`src/rtl/t2mi_timestamp_extractor.sv`:
```
// T2-MI timestamp extractor: picks type-0x20 packets out of the parser byte
// stream, assembles bw/seconds/subseconds/utco and publishes one per packet.
//
// Ports:
//   clk, rst       system clock, synchronous active-high reset
//   packet_*       parser byte stream (start pulse, type, length, bytes, end)
//   ts_valid       1-cycle pulse, ts_* fields updated this cycle
//   ts_bw/seconds/subseconds/utco  last accepted timestamp
//   ts_error       1-cycle pulse, a timestamp packet was rejected
//   ts_count/err_count  saturating accept / reject counters
module t2mi_timestamp_extractor #(
   parameter logic [7:0] TS_PACKET_TYPE   = 8'h20,
   parameter int         TS_PAYLOAD_BYTES = 11,
   parameter int         CNT_WIDTH        = 16
) (
   input  logic                 clk,
   input  logic                 rst,
   input  logic                 packet_start,
   input  logic [7:0]           packet_type,
   input  logic [15:0]          packet_length,
   input  logic                 packet_valid,
   input  logic [7:0]           packet_data,
   input  logic                 packet_end,
   output logic                 ts_valid,
   output logic [3:0]           ts_bw,
   output logic [39:0]          ts_seconds,
   output logic [26:0]          ts_subseconds,
   output logic [12:0]          ts_utco,
   output logic                 ts_error,
   output logic [CNT_WIDTH-1:0] ts_count,
   output logic [CNT_WIDTH-1:0] err_count
);

   typedef enum logic [1:0] {IDLE, FIRST, COLLECT, SKIP} state_t;

   localparam logic [3:0]  NB  = 4'(TS_PAYLOAD_BYTES);
   localparam logic [15:0] NBL = 16'(TS_PAYLOAD_BYTES);

   state_t         state_q, state_d;
   logic [3:0]     idx_q, idx_d, idx_n;
   logic [79:0]    sr_q, sr_d, sr_n;
   logic [3:0]     b0_q, b0_d;
   logic           acc, rej;
   logic           last;

   logic                 vld_q, err_q;
   logic [3:0]           bw_q;
   logic [39:0]          sec_q;
   logic [26:0]          sub_q;
   logic [12:0]          utc_q;
   logic [CNT_WIDTH-1:0] tcnt_q, ecnt_q;

   assign last = packet_valid & packet_end;

   // Byte-accepted view of idx / shift register, used by COLLECT.
   always_comb begin
      idx_n = idx_q;
      sr_n  = sr_q;
      if (idx_q < NB) begin
         idx_n = idx_q + 4'd1;
         sr_n  = {sr_q[71:0], packet_data};
      end
   end

   always_comb begin
      state_d = state_q;
      idx_d   = idx_q;
      sr_d    = sr_q;
      b0_d    = b0_q;
      acc     = 1'b0;
      rej     = 1'b0;
      unique case (state_q)
         IDLE: ;
         FIRST: begin
            if (packet_valid) begin
               if (packet_type != TS_PACKET_TYPE) begin
                  state_d = packet_end ? IDLE : SKIP;
               end else begin
                  b0_d    = packet_data[3:0];
                  idx_d   = 4'd1;
                  state_d = COLLECT;
                  if (packet_end) begin
                     rej     = 1'b1;
                     state_d = IDLE;
                  end
               end
            end
         end
         COLLECT: begin
            if (packet_valid) begin
               idx_d = idx_n;
               sr_d  = sr_n;
            end
            if (last) begin
               state_d = IDLE;
               if (idx_n == NB && packet_length >= NBL) acc = 1'b1;
               else                                    rej = 1'b1;
            end else if (packet_start) begin
               // New packet before this one ended: abandoned timestamp.
               rej = 1'b1;
            end
         end
         SKIP: if (last) state_d = IDLE;
         default: state_d = IDLE;
      endcase
      // A start always opens a new packet; any end in the same cycle
      // has already been decided above.
      if (packet_start) state_d = FIRST;
   end

   always_ff @(posedge clk) begin
      if (rst) begin
         state_q <= IDLE;
         idx_q   <= '0;
         sr_q    <= '0;
         b0_q    <= '0;
         vld_q   <= 1'b0;
         err_q   <= 1'b0;
         bw_q    <= '0;
         sec_q   <= '0;
         sub_q   <= '0;
         utc_q   <= '0;
         tcnt_q  <= '0;
         ecnt_q  <= '0;
      end else begin
         state_q <= state_d;
         idx_q   <= idx_d;
         sr_q    <= sr_d;
         b0_q    <= b0_d;
         vld_q   <= acc;
         err_q   <= rej;
         if (acc) begin
            bw_q  <= b0_q;
            sec_q <= sr_d[79:40];
            sub_q <= sr_d[39:13];
            utc_q <= sr_d[12:0];
            if (tcnt_q != '1) tcnt_q <= tcnt_q + 1'b1;
         end
         if (rej && ecnt_q != '1) ecnt_q <= ecnt_q + 1'b1;
      end
   end

   assign ts_valid      = vld_q;
   assign ts_error      = err_q;
   assign ts_bw         = bw_q;
   assign ts_seconds    = sec_q;
   assign ts_subseconds = sub_q;
   assign ts_utco       = utc_q;
   assign ts_count      = tcnt_q;
   assign err_count     = ecnt_q;

endmodule

```
`config.mk`:
```
export PLATFORM = ihp-sg13g2
export DESIGN_NAME = t2mi_timestamp_extractor
export DESIGN_NICKNAME = d
export VERILOG_FILES = /design/src/rtl/t2mi_timestamp_extractor.sv
export SDC_FILE = /design/constraint.sdc
export NUM_CORES = 1
export LEC_CHECK = 0
export BUFFER_PORTS_ARGS = -buffer_cell sg13g2_buf_2
export CORE_MARGIN = 20
export CORE_UTILIZATION = 50
export DETAILED_ROUTE_END_ITERATION = 7
export PLACE_DENSITY = 0.84
export SYNTH_ARGS = -nofsm -noshare
export SYNTH_HDL_FRONTEND = slang
export SYNTH_SLANG_ARGS = --single-unit
```
`constraint.sdc`:
```
create_clock -name clk -period 2.9 [get_ports clk]
set_input_delay 0.58 -clock clk [delete_from_list [all_inputs] [get_ports clk]]
set_output_delay 0.58 -clock clk [all_outputs]
set_load 0.005 [all_outputs]
```
# After elaboration in Yosys (flattened, before gate mapping)
# Index checks and enable logic that the tools add are counted.
# totals
register_bits,208
in_bits,37
elab_cells,70
# op_classes
n_addsub,3
n_lt_le_gt_ge,2
eq_ne,13
n_mux,25
bitwise_logic,2
reduce_logical,12
# ops
cell,count
$mux W80,3
$add A16 B1 Y16 const B,2
$ne A16 B16 Y1 const B,2
$ge A16 B4 Y1 const B,1
$mux W4,4
$mux W1,10
$mux W2,5
$reduce_and A3 Y1,3
$ne A8 B6 Y1 const B,1
$pmux W4 S2,1
$ne A2 B2 Y1 const B,3
$add A4 B1 Y4 const B,1
$eq A2 B2 Y1 const B,2
$eq A4 B4 Y1 const B,1
$lt A4 B4 Y1 const B,1
$pmux W2 S2,1
$reduce_and A4 Y1,1
$reduce_bool A2 Y1,2
$reduce_or A2 Y1,2
$ne A3 B1 Y1 const B,1
$ne A3 B3 Y1 const B,1
$reduce_bool A3 Y1,1
$eq A2 B1 Y1 const B,1
$logic_and A1 B1 Y1,2
5 further kinds,5

# Longest topological paths before layout
# Gate-level depths: netlist (run 1).
# logic_depth
depth_word,8
depth_mapped,10
mapped_depth_nobuf,6

# Worst setup path after synthesis (run 1)
# OpenSTA, ideal clock, no wires.
# synth_path
path_kind,input to register
startpoint,in packet_length[13]
endpoint,"reg ecnt_q[1], in the netlist err_count[1]"
setup_ns,0.122
arrival_ns,1.545
t_required_ns,2.778
path_slack_ns,1.233
path_stages,8
path_buffers,2
path_cell_list,nor4_1 and2_1 buf_8 and4_1 nor2_1 buf_4 o21ai_1 mux2_1
# synth_via
elab_chain_cells,6
# synth_rtl
item,line_no,source
from (decl),20,"input logic [15:0] packet_length,"
$ge A16 B4 Y1,96,if (idx_n == NB && packet_length >= NBL) acc = 1'b1;
$logic_and A1 B1 Y1,96,
$mux W1,96,
$mux W1,94,if (last) begin
$pmux W1 S2,72,unique case (state_q)
$logic_and A1 B1 Y1,139,if (rej && ecnt_q != '1) ecnt_q <= ecnt_q + 1'b1;
to (signal assigned),139,
to (decl),51,"logic [CNT_WIDTH-1:0] tcnt_q, ecnt_q;"
# Every way passes these cells.
# A chain may end at the register's enable or synchronous reset.

# Worst setup path after layout (run 1)
# layout_path
startpoint,in packet_valid
endpoint,"reg sec_q[17], in the netlist ts_seconds[17]"
# layout_via
elab_chain_cells,3
word_cells_on_any_way,5
cone_classes,4 x mux; 1 x bitwise
# layout_rtl
item,line_no,source
from (decl),21,"input logic packet_valid,"
$and A1 B1 Y1,53,assign last = packet_valid & packet_end;
$mux W1,94,
$mux W1,72,
to (signal assigned),134,sec_q <= sr_d[79:40];
to (decl),48,logic [39:0] sec_q;
# Parallel ways exist; a longest one is shown, timed or not.

==> results of run 1 <==
==> worst max path at each step <==
stage | slack [ps] | endpoint | start
2_1_floorplan | 1230 | err_count[1]$_SDFFE_PP0P_ | packet_length[13]
3_5_place_dp | 770 | ts_subseconds[6]$_SDFFE_PP0P_ | packet_valid
4_1_cts | 1080 | ts_seconds[17]$_SDFFE_PP0P_ | packet_valid
6_report | 1050 | ts_seconds[17]$_SDFFE_PP0P_ | packet_valid
5_1_grt | 940 | ts_seconds[24]$_SDFFE_PP0P_ | packet_valid
3_3_place_gp | 820 | ts_count[10]$_SDFFE_PP0P_ | packet_valid
==> critical path, stage by stage <==
cell	delay (ps)
sg13g2_buf_2	90
sg13g2_nand3b_1	210
sg13g2_a21oi_1	300
sg13g2_buf_1	220
sg13g2_buf_1	240
sg13g2_mux2_1	220
sg13g2_nor2_1	90
sg13g2_nor3_1	50
==> layout make-up <==
class,count,share of cell area (%)
repair buffers,243,9.40
tie cells,208,6.94
multi-input cells,644,30.2
clock buffers,33,6.38
inverters,10,0.250
flip-flops and latches,208,46.8
==> power by group through the flow <==
stage / Sequential, mW / Combinational (mW) / Clock, mW
2_1_floorplan: 3.92 / 0.0734 / 0
3_3_place_gp: 3.92 / 0.101 / 0
3_5_place_dp: 3.92 / 0.103 / 0
4_1_cts: 3.89 / 0.103 / 2.35
5_1_grt: 3.89 / 0.125 / 2.46
6_report: 3.89 / 0.110 / 2.33
==> state kept, by name (all words and copies together) (netlist names) <==
name / cells
b0_q: 4
err_count: 16
idx_q: 4
sr_q: 80
state_q: 2
ts_bw: 4
ts_count: 16
ts_error: 1
ts_seconds: 40
ts_subseconds: 27
ts_utco: 13
ts_valid: 1
==> routing by layer <==
layer | part of all wire [%] | track usage [%] | vias up | wire (µm)
Metal1 | - | - | 3926 | -
Metal2 | 57 | 22.4 | 3195 | 19100
Metal3 | 41 | 12.3 | 107 | 13600
Metal4 | 1.7 | 0 | 0 | 573
Metal5 | 0 | 0 | - | 0
==> cell families (layout without fill, tap and decap cells) <==
family	after synthesis	after routing	synth area share, %
compound gates	49	49	2.77
flops	208	208	57.4
buf+inv	86	286	5.59
other cells	1	208	0.0409
xor+xnor	14	14	1.14
mux	93	93	9.50
simple gates	488	488	23.6
==> cells in the final DEF (no fill, tap or decap), types with 15 or more instances in the layout <==
cell type        count
sg13g2_nor2_1      198
sg13g2_tiehi       208
sg13g2_nand2_1      27
sg13g2_nand4_1      15
sg13g2_buf_2       155
sg13g2_buf_16       28
sg13g2_nand3_1      25
sg13g2_buf_1        88
sg13g2_o21ai_1      17
sg13g2_mux2_1       93
sg13g2_nor3_1       87
sg13g2_a21oi_1      20
sg13g2_dfrbpq_1    208
sg13g2_and2_1       87
==> through the flow <==
| stage | std cells | hold WS [ps] |
|---|---|---|
| 2_1_floorplan | 1146 | 273 |
| 3_3_place_gp | 1313 | 288 |
| 5_1_grt | 1346 | 317 |
| 6_report | 1346 | 302 |
| 4_1_cts | 1346 | 303 |
| 3_5_place_dp | 1313 | 296 |
==> results.md, run 1 <==
| Stage | Item | Reported |
|---|---|---|
| outcome | Result of the run | finished clean |
| final layout | Area grow syn2layout | 22.5% |
| synth | Sequential element share of the synthesized area | 57.4% |
| place | Final HPWL from detailed placement | 26300 µm |
| pwr | Switching Power | 0.889 mW |
| synth | Average cell area after synthesis | 18.9 µm² |
| timing | Worst-case clock skew | 9.58 ps |
| worst setup path | Number of cell instances on the worst register-to-register path | 7 |
| timing | Total count of hold-check failures in the final report | 0 |
| timing | Final worst slack | 1050 ps |
| pwr | Power share of the combinational group | 1.7% |
| timing | Number of pins exceeding their max-slew limit in the final report | 0 |
| final layout | Fill count | 1727 |
| timing | Setup repair after global routing missed its margin | false |
| global route | Antenna violations before repair | 0 |
| synth | Flop and latch count out of synthesis | 208 |
| die | Die Footprint | 52200 µm² |
| detailed routing | Number of iterations in the first detailed-routing pass | 4 |
| worst setup path | Worst R2R End | ts_seconds[17]$_SDFFE_PP0P_ |
| detailed routing | Number of vias per cell | 5.37 |
| pwr | Power share of the sequential group | 61.5% |
| worst hold path | Worst Hold Path Cells | 2 |
| final layout | FF+latch area | 10200 µm² |
| die | Die width | 228 µm |
| final layout | Area of all placed cells without fillers | 21800 µm² |
| pwr | Worst IR drop on VDD | 2960 µV |
| clock network | Cts bufs inserted | 31 |
| global route | Global-route wire length before repair | 51500 µm |
| synth | Most frequent cells after synthesis | sg13g2_dfrbpq_1, sg13g2_nor2_1, sg13g2_mux2_1, sg13g2_and2_1, sg13g2_nor3_1 |
| timing | Minimum clock period | 1850 ps |
| global route | Overflow left after global routing | 0 |
| synth | Synth cell types | 35 |
| die | Number of cell rows | 49 |
| worst hold path | Start point of the worst min-delay path | ts_bw[2]$_SDFFE_PP0P_ |
| pwr | Sw frac | 14.1% |
| timing | Worst rel slew slack | 82.0% |
| die | Die boundary height | 228 µm |
| timing | Count of endpoints failing setup in the final report | 0 |
| worst hold path | Class of the tightest hold or removal check | register to register |
| global route | Vias in the first global route | 7598 |
| worst setup path | WP data arrival | 2030 ps |
| run | Max-cap check violation count | 0 |
| synth | Biggest area contributors in the synthesized netlist | sg13g2_dfrbpq_1, sg13g2_mux2_1, sg13g2_nor2_1, sg13g2_and2_1, sg13g2_nor3_1 |
| synth | Predominant post-synthesis flop cell | sg13g2_dfrbpq_1 |
| final layout | Post-route core utilization | 62.4% |
| clock network | Post-cts repair resize count | 0 |
| clock network | Clock input transition at the sequential cells of the worst setup and hold paths | 30 ps |
| clock network | Sinks on Clock Net | 208 |
| synth | Number of warnings issued by yosys | 1 |
| timing | Fin crit share | 63.8% |
| timing | Pins over their fanout limit | 0 |
| place | Setup slack after placement | 767 ps |
| synth | Cells after synthesis | 939 |
| die | TAP cells | 0 |
| timing | Maximum clock frequency | 540 MHz |
| place | GP Congestion | 0.521 |
| clock network | Deepest level of the CTS H-tree | 2 |
| detailed routing | DRC Markers | 0 |
| place | Instance area at placement | 20400 µm² |
| detailed routing | Count of vias placed by the detailed router | 7228 |
| die | Core Box Area | 34900 µm² |
| worst setup path | Worst r2r src | state_q[0]$_SDFFE_PP0P_ |
| worst hold path | Min-Delay Endpoint | ts_bw[2]$_SDFFE_PP0P_ |
| detailed routing | WL final | 33200 µm |
| synth | Cell with the most instances after synthesis | sg13g2_dfrbpq_1 |
| worst setup path | Reg-to-reg slack, setup | 1190 ps |
| final layout | Ratio of cells with drive above 1 in the final layout | 14.8% |
| pwr | Internal Pwr Total | 5.44 mW |
| worst setup path | Path type of the worst setup path | input port to register |
| final layout | Number of nets in the layout | 1383 |
| global route | Maximum number of pins on one net before global-route repair | 9 |
| clock network | Clock tree from TritonCTS | built |
| timing | Worst Max-Slew Pin Slew | 451 ps |
| worst setup path | CP Max Fanout | 8 |
| detailed routing | Average routed wire per standard cell | 24.7 µm |
| detailed routing | Post-route ant nets | 0 |
| global route | Overall global routing resource usage | 8.39% |
| synth | Mapped Area | 17800 µm² |
| timing | Setup TNS Final | 0 ps |
| synth | Synth area leader | sg13g2_dfrbpq_1 |
| die | Initial Utilization | 50.9% |
| pwr | Cell leakage power | 945 nW |
| worst setup path | Worst setup EP type | register |
| place | Total of buffers placed on input and output ports | 154 |
| clock network | Clock root buffer | sg13g2_buf_8 |
| final layout | Area of combinational cells with multiple inputs | 6560 µm² |
| pwr | Total power after layout | 6.33 mW |
| final layout | Antenna diode count | 0 |
| clock network | Buffers inserted during post-CTS setup optimization | 0 |
| synth | Share of the synthesized area in the top cell type | 57.4% |
| worst setup path | Required @ worst endpoint | 3080 ps |
| clock network | Number of buffers inserted for hold repair after clock tree synthesis | 0 |
| worst setup path | Sort of element at the start of the critical path | input port |
| detailed routing | Violation count after the first detailed-routing iteration | 380 |
| clock network | Insertion delay of the later-clocked pin in the worst-skew pair | 300 ps |
| pwr | PwrDens | 291 nW/µm² |
| pwr | Share of total power in the clock network | 36.8% |
| die | Top-level I/O count | 155 |
| clock network | Clock Tree Buf Depth | 3 |
(Power assumes the default switching activity.)
==> run 2: changes to the inputs <==
--- a/config.mk
+++ b/config.mk
@@ -5,11 +5,12 @@
 export SDC_FILE = /design/constraint.sdc
 export NUM_CORES = 1
 export LEC_CHECK = 0
+export ABC_AREA = 1
 export BUFFER_PORTS_ARGS = -buffer_cell sg13g2_buf_2
 export CORE_MARGIN = 20
 export CORE_UTILIZATION = 50
 export DETAILED_ROUTE_END_ITERATION = 7
-export PLACE_DENSITY = 0.84
+export PLACE_DENSITY = 0.88
 export SYNTH_ARGS = -nofsm -noshare
 export SYNTH_HDL_FRONTEND = slang
 export SYNTH_SLANG_ARGS = --single-unit
==> constraint.sdc (replaced) <==
create_clock -name clk -period 1.7 [get_ports clk]
set_input_delay 0.34 -clock clk [delete_from_list [all_inputs] [get_ports clk]]
set_output_delay 0.34 -clock clk [all_outputs]
set_load 0.005 [all_outputs]
==> results.md, run 2 <==
| Stage | Item | Reported | Delta |
|---|---|---|---|
| outcome | Result of the run | complete, but fails checks |  |
| outcome | Violated checks | setup timing |  |
| clock network | Clock input transition at the sequential cells of the worst setup and hold paths | 30 ps | about the same |
| worst setup path | Path type of the worst setup path | register to register |  |
| final layout | Antenna diode count | 0 | unchanged |
| synth | Biggest area contributors in the synthesized netlist | sg13g2_dfrbpq_1, sg13g2_nor2_1, sg13g2_a21oi_1, sg13g2_nand2_1, sg13g2_o21ai_1 |  |
| place | Total of buffers placed on input and output ports | 154 | unchanged |
| place | Final HPWL from detailed placement | 25500 µm | -3.1% |
| clock network | Clock root buffer | sg13g2_buf_8 |  |
| final layout | Post-route core utilization | 65.8% | +3.4 points |
| die | Die Footprint | 50400 µm² | -3.5% |
| synth | Most frequent cells after synthesis | sg13g2_nor2_1, sg13g2_dfrbpq_1, sg13g2_a21oi_1, sg13g2_nand2_1, sg13g2_inv_1 |  |
| global route | GR Util Metal4 | 0.0348% | +0.035 points |
| timing | Pins over their fanout limit | 0 | unchanged |
| clock network | Clock Tree Buf Depth | 3 | unchanged |
| worst setup path | Required @ worst endpoint | 1870 ps | -1210 ps |
| final layout | Area of combinational cells with multiple inputs | 5870 µm² | -11% |
| clock network | Number of buffers inserted for hold repair after clock tree synthesis | 0 | unchanged |
| clock network | Cts bufs inserted | 31 | unchanged |
| final layout | Ratio of cells with drive above 1 in the final layout | 16.9% | +2.1 points |
| synth | Share of the synthesized area in the top cell type | 59.9% | +2.5 points |
| die | Top-level I/O count | 155 | unchanged |
| synth | Synth cell types | 30 | -14% |
| synth | Sequential element share of the synthesized area | 59.9% | +2.5 points |
| detailed routing | DRC Markers | 0 | unchanged |
| place | Cells after DPL | 1466 | +12% |
| place | Instance area at placement | 20300 µm² | -0.21% |
| final layout | Commonest cells after routing, fill and taps aside | sg13g2_nor2_1, sg13g2_tiehi, sg13g2_dfrbpq_1 |  |
| global route | Overall global routing resource usage | 8.43% | +0.040 points |
| detailed routing | Violation count after the first detailed-routing iteration | 304 | -20% |
| final layout | Area grow syn2layout | 29.0% |  |
| detailed routing | Average routed wire per standard cell | 21.5 µm | -13% |
| detailed routing | Count of vias placed by the detailed router | 7815 | +8.1% |
| timing | Fin crit share | 103% |  |
| worst setup path | Worst setup EP type | register |  |
| clock network | Insertion delay of the later-clocked pin in the worst-skew pair | 300 ps | about the same |
| final layout | Commonest non-fill, non-tap cell in the layout | sg13g2_nor2_1 |  |
| detailed routing | WL final | 32700 µm | -1.7% |
| global route | Metal2 Use GR | 23.1% | +0.74 points |
| global route | Maximum number of pins on one net before global-route repair | 9 | unchanged |
| synth | Flop and latch count out of synthesis | 208 | unchanged |
| global route | Vias in the first global route | 7818 | +2.9% |
| timing | Worst hold-check slack | 230 ps | -71.6 ps |
| worst setup path | Sort of element at the start of the critical path | register |  |
| timing | Maximum clock frequency | 569 MHz |  |
| worst setup path | Worst r2r src | ts_count[1]$_SDFFE_PP0P_ |  |
| timing | Count of endpoints failing setup in the final report | 7 | +7 |
| final layout | Reg with most FFs | sr_q |  |
| detailed routing | Number of iterations in the first detailed-routing pass | 5 | +1 |
| detailed routing | Post-route ant nets | 0 | unchanged |
| final layout | Fill count | 1638 | -5.2% |
| die | Core Box Area | 33400 µm² | -4.3% |
| synth | Cells after synthesis | 1055 | +12% |
| synth | Number of warnings issued by yosys | 1 | unchanged |
| timing | Minimum clock period | 1760 ps |  |
| pwr | PwrDens | 493 nW/µm² | +69% |
| pwr | Cell leakage power | 836 nW | -12% |
| timing | Worst Max-Slew Pin Slew | 209 ps | -242 ps |
| place | GP Congestion | 0.592 | +13% |
| worst hold path | Start point of the worst min-delay path | rst |  |
| die | TAP cells | 0 | unchanged |
| global route | Grt peak-use layer | Metal2 |  |
| timing | Worst-case clock skew | 5.99 ps | -3.59 ps |
| final layout | Number of nets in the layout | 1555 | +12% |
| worst setup path | CP Max Fanout | 3 | -5 |
| timing | Final worst slack | -56.8 ps | -1110 ps |
| timing | Number of pins exceeding their max-slew limit in the final report | 0 | unchanged |
| die | Initial Utilization | 51.0% | about the same |
| global route | Overflow left after global routing | 0 | unchanged |
| global route | Antenna violations before repair | 0 | unchanged |
| pwr | Total power after layout | 10.8 mW | +71% |
| clock network | Sinks on Clock Net | 208 | unchanged |
| run | Max-cap check violation count | 0 | unchanged |
| worst hold path | Class of the tightest hold or removal check | input port to register |  |
| final layout | Final instance count without filler cells | 1518 | +13% |
| timing | Total count of hold-check failures in the final report | 0 | unchanged |
| synth | Cell with the most instances after synthesis | sg13g2_nor2_1 |  |
| global route | GR Util Metal3 | 11.8% | -0.45 points |
| die | Number of cell rows | 48 | -2.0% |
| detailed routing | Number of vias per cell | 5.15 | -4.1% |
| die | Die boundary height | 224 µm | -1.8% |
| clock network | Deepest level of the CTS H-tree | 2 | unchanged |
| synth | Average cell area after synthesis | 16.1 µm² | -15% |
| final layout | FF+latch area | 10200 µm² | about the same |
| synth | Predominant post-synthesis flop cell | sg13g2_dfrbpq_1 |  |
| worst setup path | Critical path launch point | ts_count[1]$_SDFFE_PP0P_ |  |
| clock network | Clock tree from TritonCTS | built |  |
| timing | Worst rel slew slack | 91.7% | +9.7 points |
| worst setup path | WP data arrival | 1930 ps | -100 ps |
| global route | Global-route wire length before repair | 51000 µm | -0.91% |
| final layout | Area of all placed cells without fillers | 21900 µm² | +0.88% |
| synth | Synth area leader | sg13g2_dfrbpq_1 |  |
| timing | Setup repair after global routing missed its margin | true |  |
| pwr | Worst IR drop on VDD | 16400 µV | +450% |
| die | Die width | 224 µm | -1.8% |
| synth | Mapped Area | 17000 µm² | -4.2% |
| final layout | Max reg flops | 80 | unchanged |
run 2: final cells by class:
cell class              instances  area share, %
repair buffers                289           11.6
flip-flops and latches        208           46.5
multi-input cells             701           26.8
inverters                      79           1.98
tie cells                     208           6.88
clock buffers                  33           6.33
run 2: report_power, final:
part / total [mW] / internal (mW) / switching, mW
sequential: 6.65 / 6.65 / 0.00356
clock: 3.96 / 2.59 / 1.37
combinational: 0.205 / 0.0540 / 0.151
total: 10.8 / 9.30 / 1.52
run 2: what timing repair did:
| action | in CTS | in global routing |
|---|---|---|
| resized for setup | 1 | 21 |
| endpoints found under the setup margin | 11 | 29 |
| endpoints found under the hold margin | 0 | 0 |
| pin swaps | 4 | 14 |
| setup buffers | 4 | 15 |
run 2: metal layers:
| metal | wire [µm] | part of all wire, % |
|---|---|---|
| Metal5 | 0 | 0 |
| Metal4 | 803 | 2.5 |
| Metal3 | 12800 | 39 |
| Metal2 | 19000 | 58 |
run 2: critical path, stage by stage (launching register included):
cell	delay [ps]
sg13g2_dfrbpq_2	200
sg13g2_nand2_2	70
sg13g2_nor3_2	130
sg13g2_nand4_1	170
sg13g2_nor3_2	160
sg13g2_nand4_1	190
sg13g2_nor3_2	150
sg13g2_nand3_1	210
sg13g2_buf_2	150
sg13g2_buf_4	80
sg13g2_nand3_1	40
sg13g2_nand2_1	50
sg13g2_nor2b_1	60
run 2: logic make-up (layout without fill, tap and decap cells):
family | count (synthesis) | in the layout | synth area share [%]
flip-flops | 208 | 208 | 59.9
AND/OR/NAND/NOR | 473 | 473 | 21.6
XOR/XNOR | 9 | 9 | 0.768
other | 1 | 208 | 0.0427
AO/OA/AOI/OAI | 219 | 219 | 11.8
buffers and inverters | 145 | 401 | 5.79
run 2: per-stage QoR:
step	setup TNS [ps]	worst slack [ps]
2_1_floorplan	0	225
3_3_place_gp	0	115
3_5_place_dp	-376	-62.0
4_1_cts	0	3.90
5_1_grt	-1520	-145
6_report	-210	-56.8
run 2: worst paths after layout:
kind,slack [ps],cells after the start,to
worst min-delay path,230,2,ts_count[14]$_SDFFE_PP0P_
worst min register to register,300,2,b0_q[1]$_SDFFE_PP0P_
worst max register to register,-60,12,ts_count[9]$_SDFFE_PP0P_
worst max-delay path,-60,12,ts_count[9]$_SDFFE_PP0P_
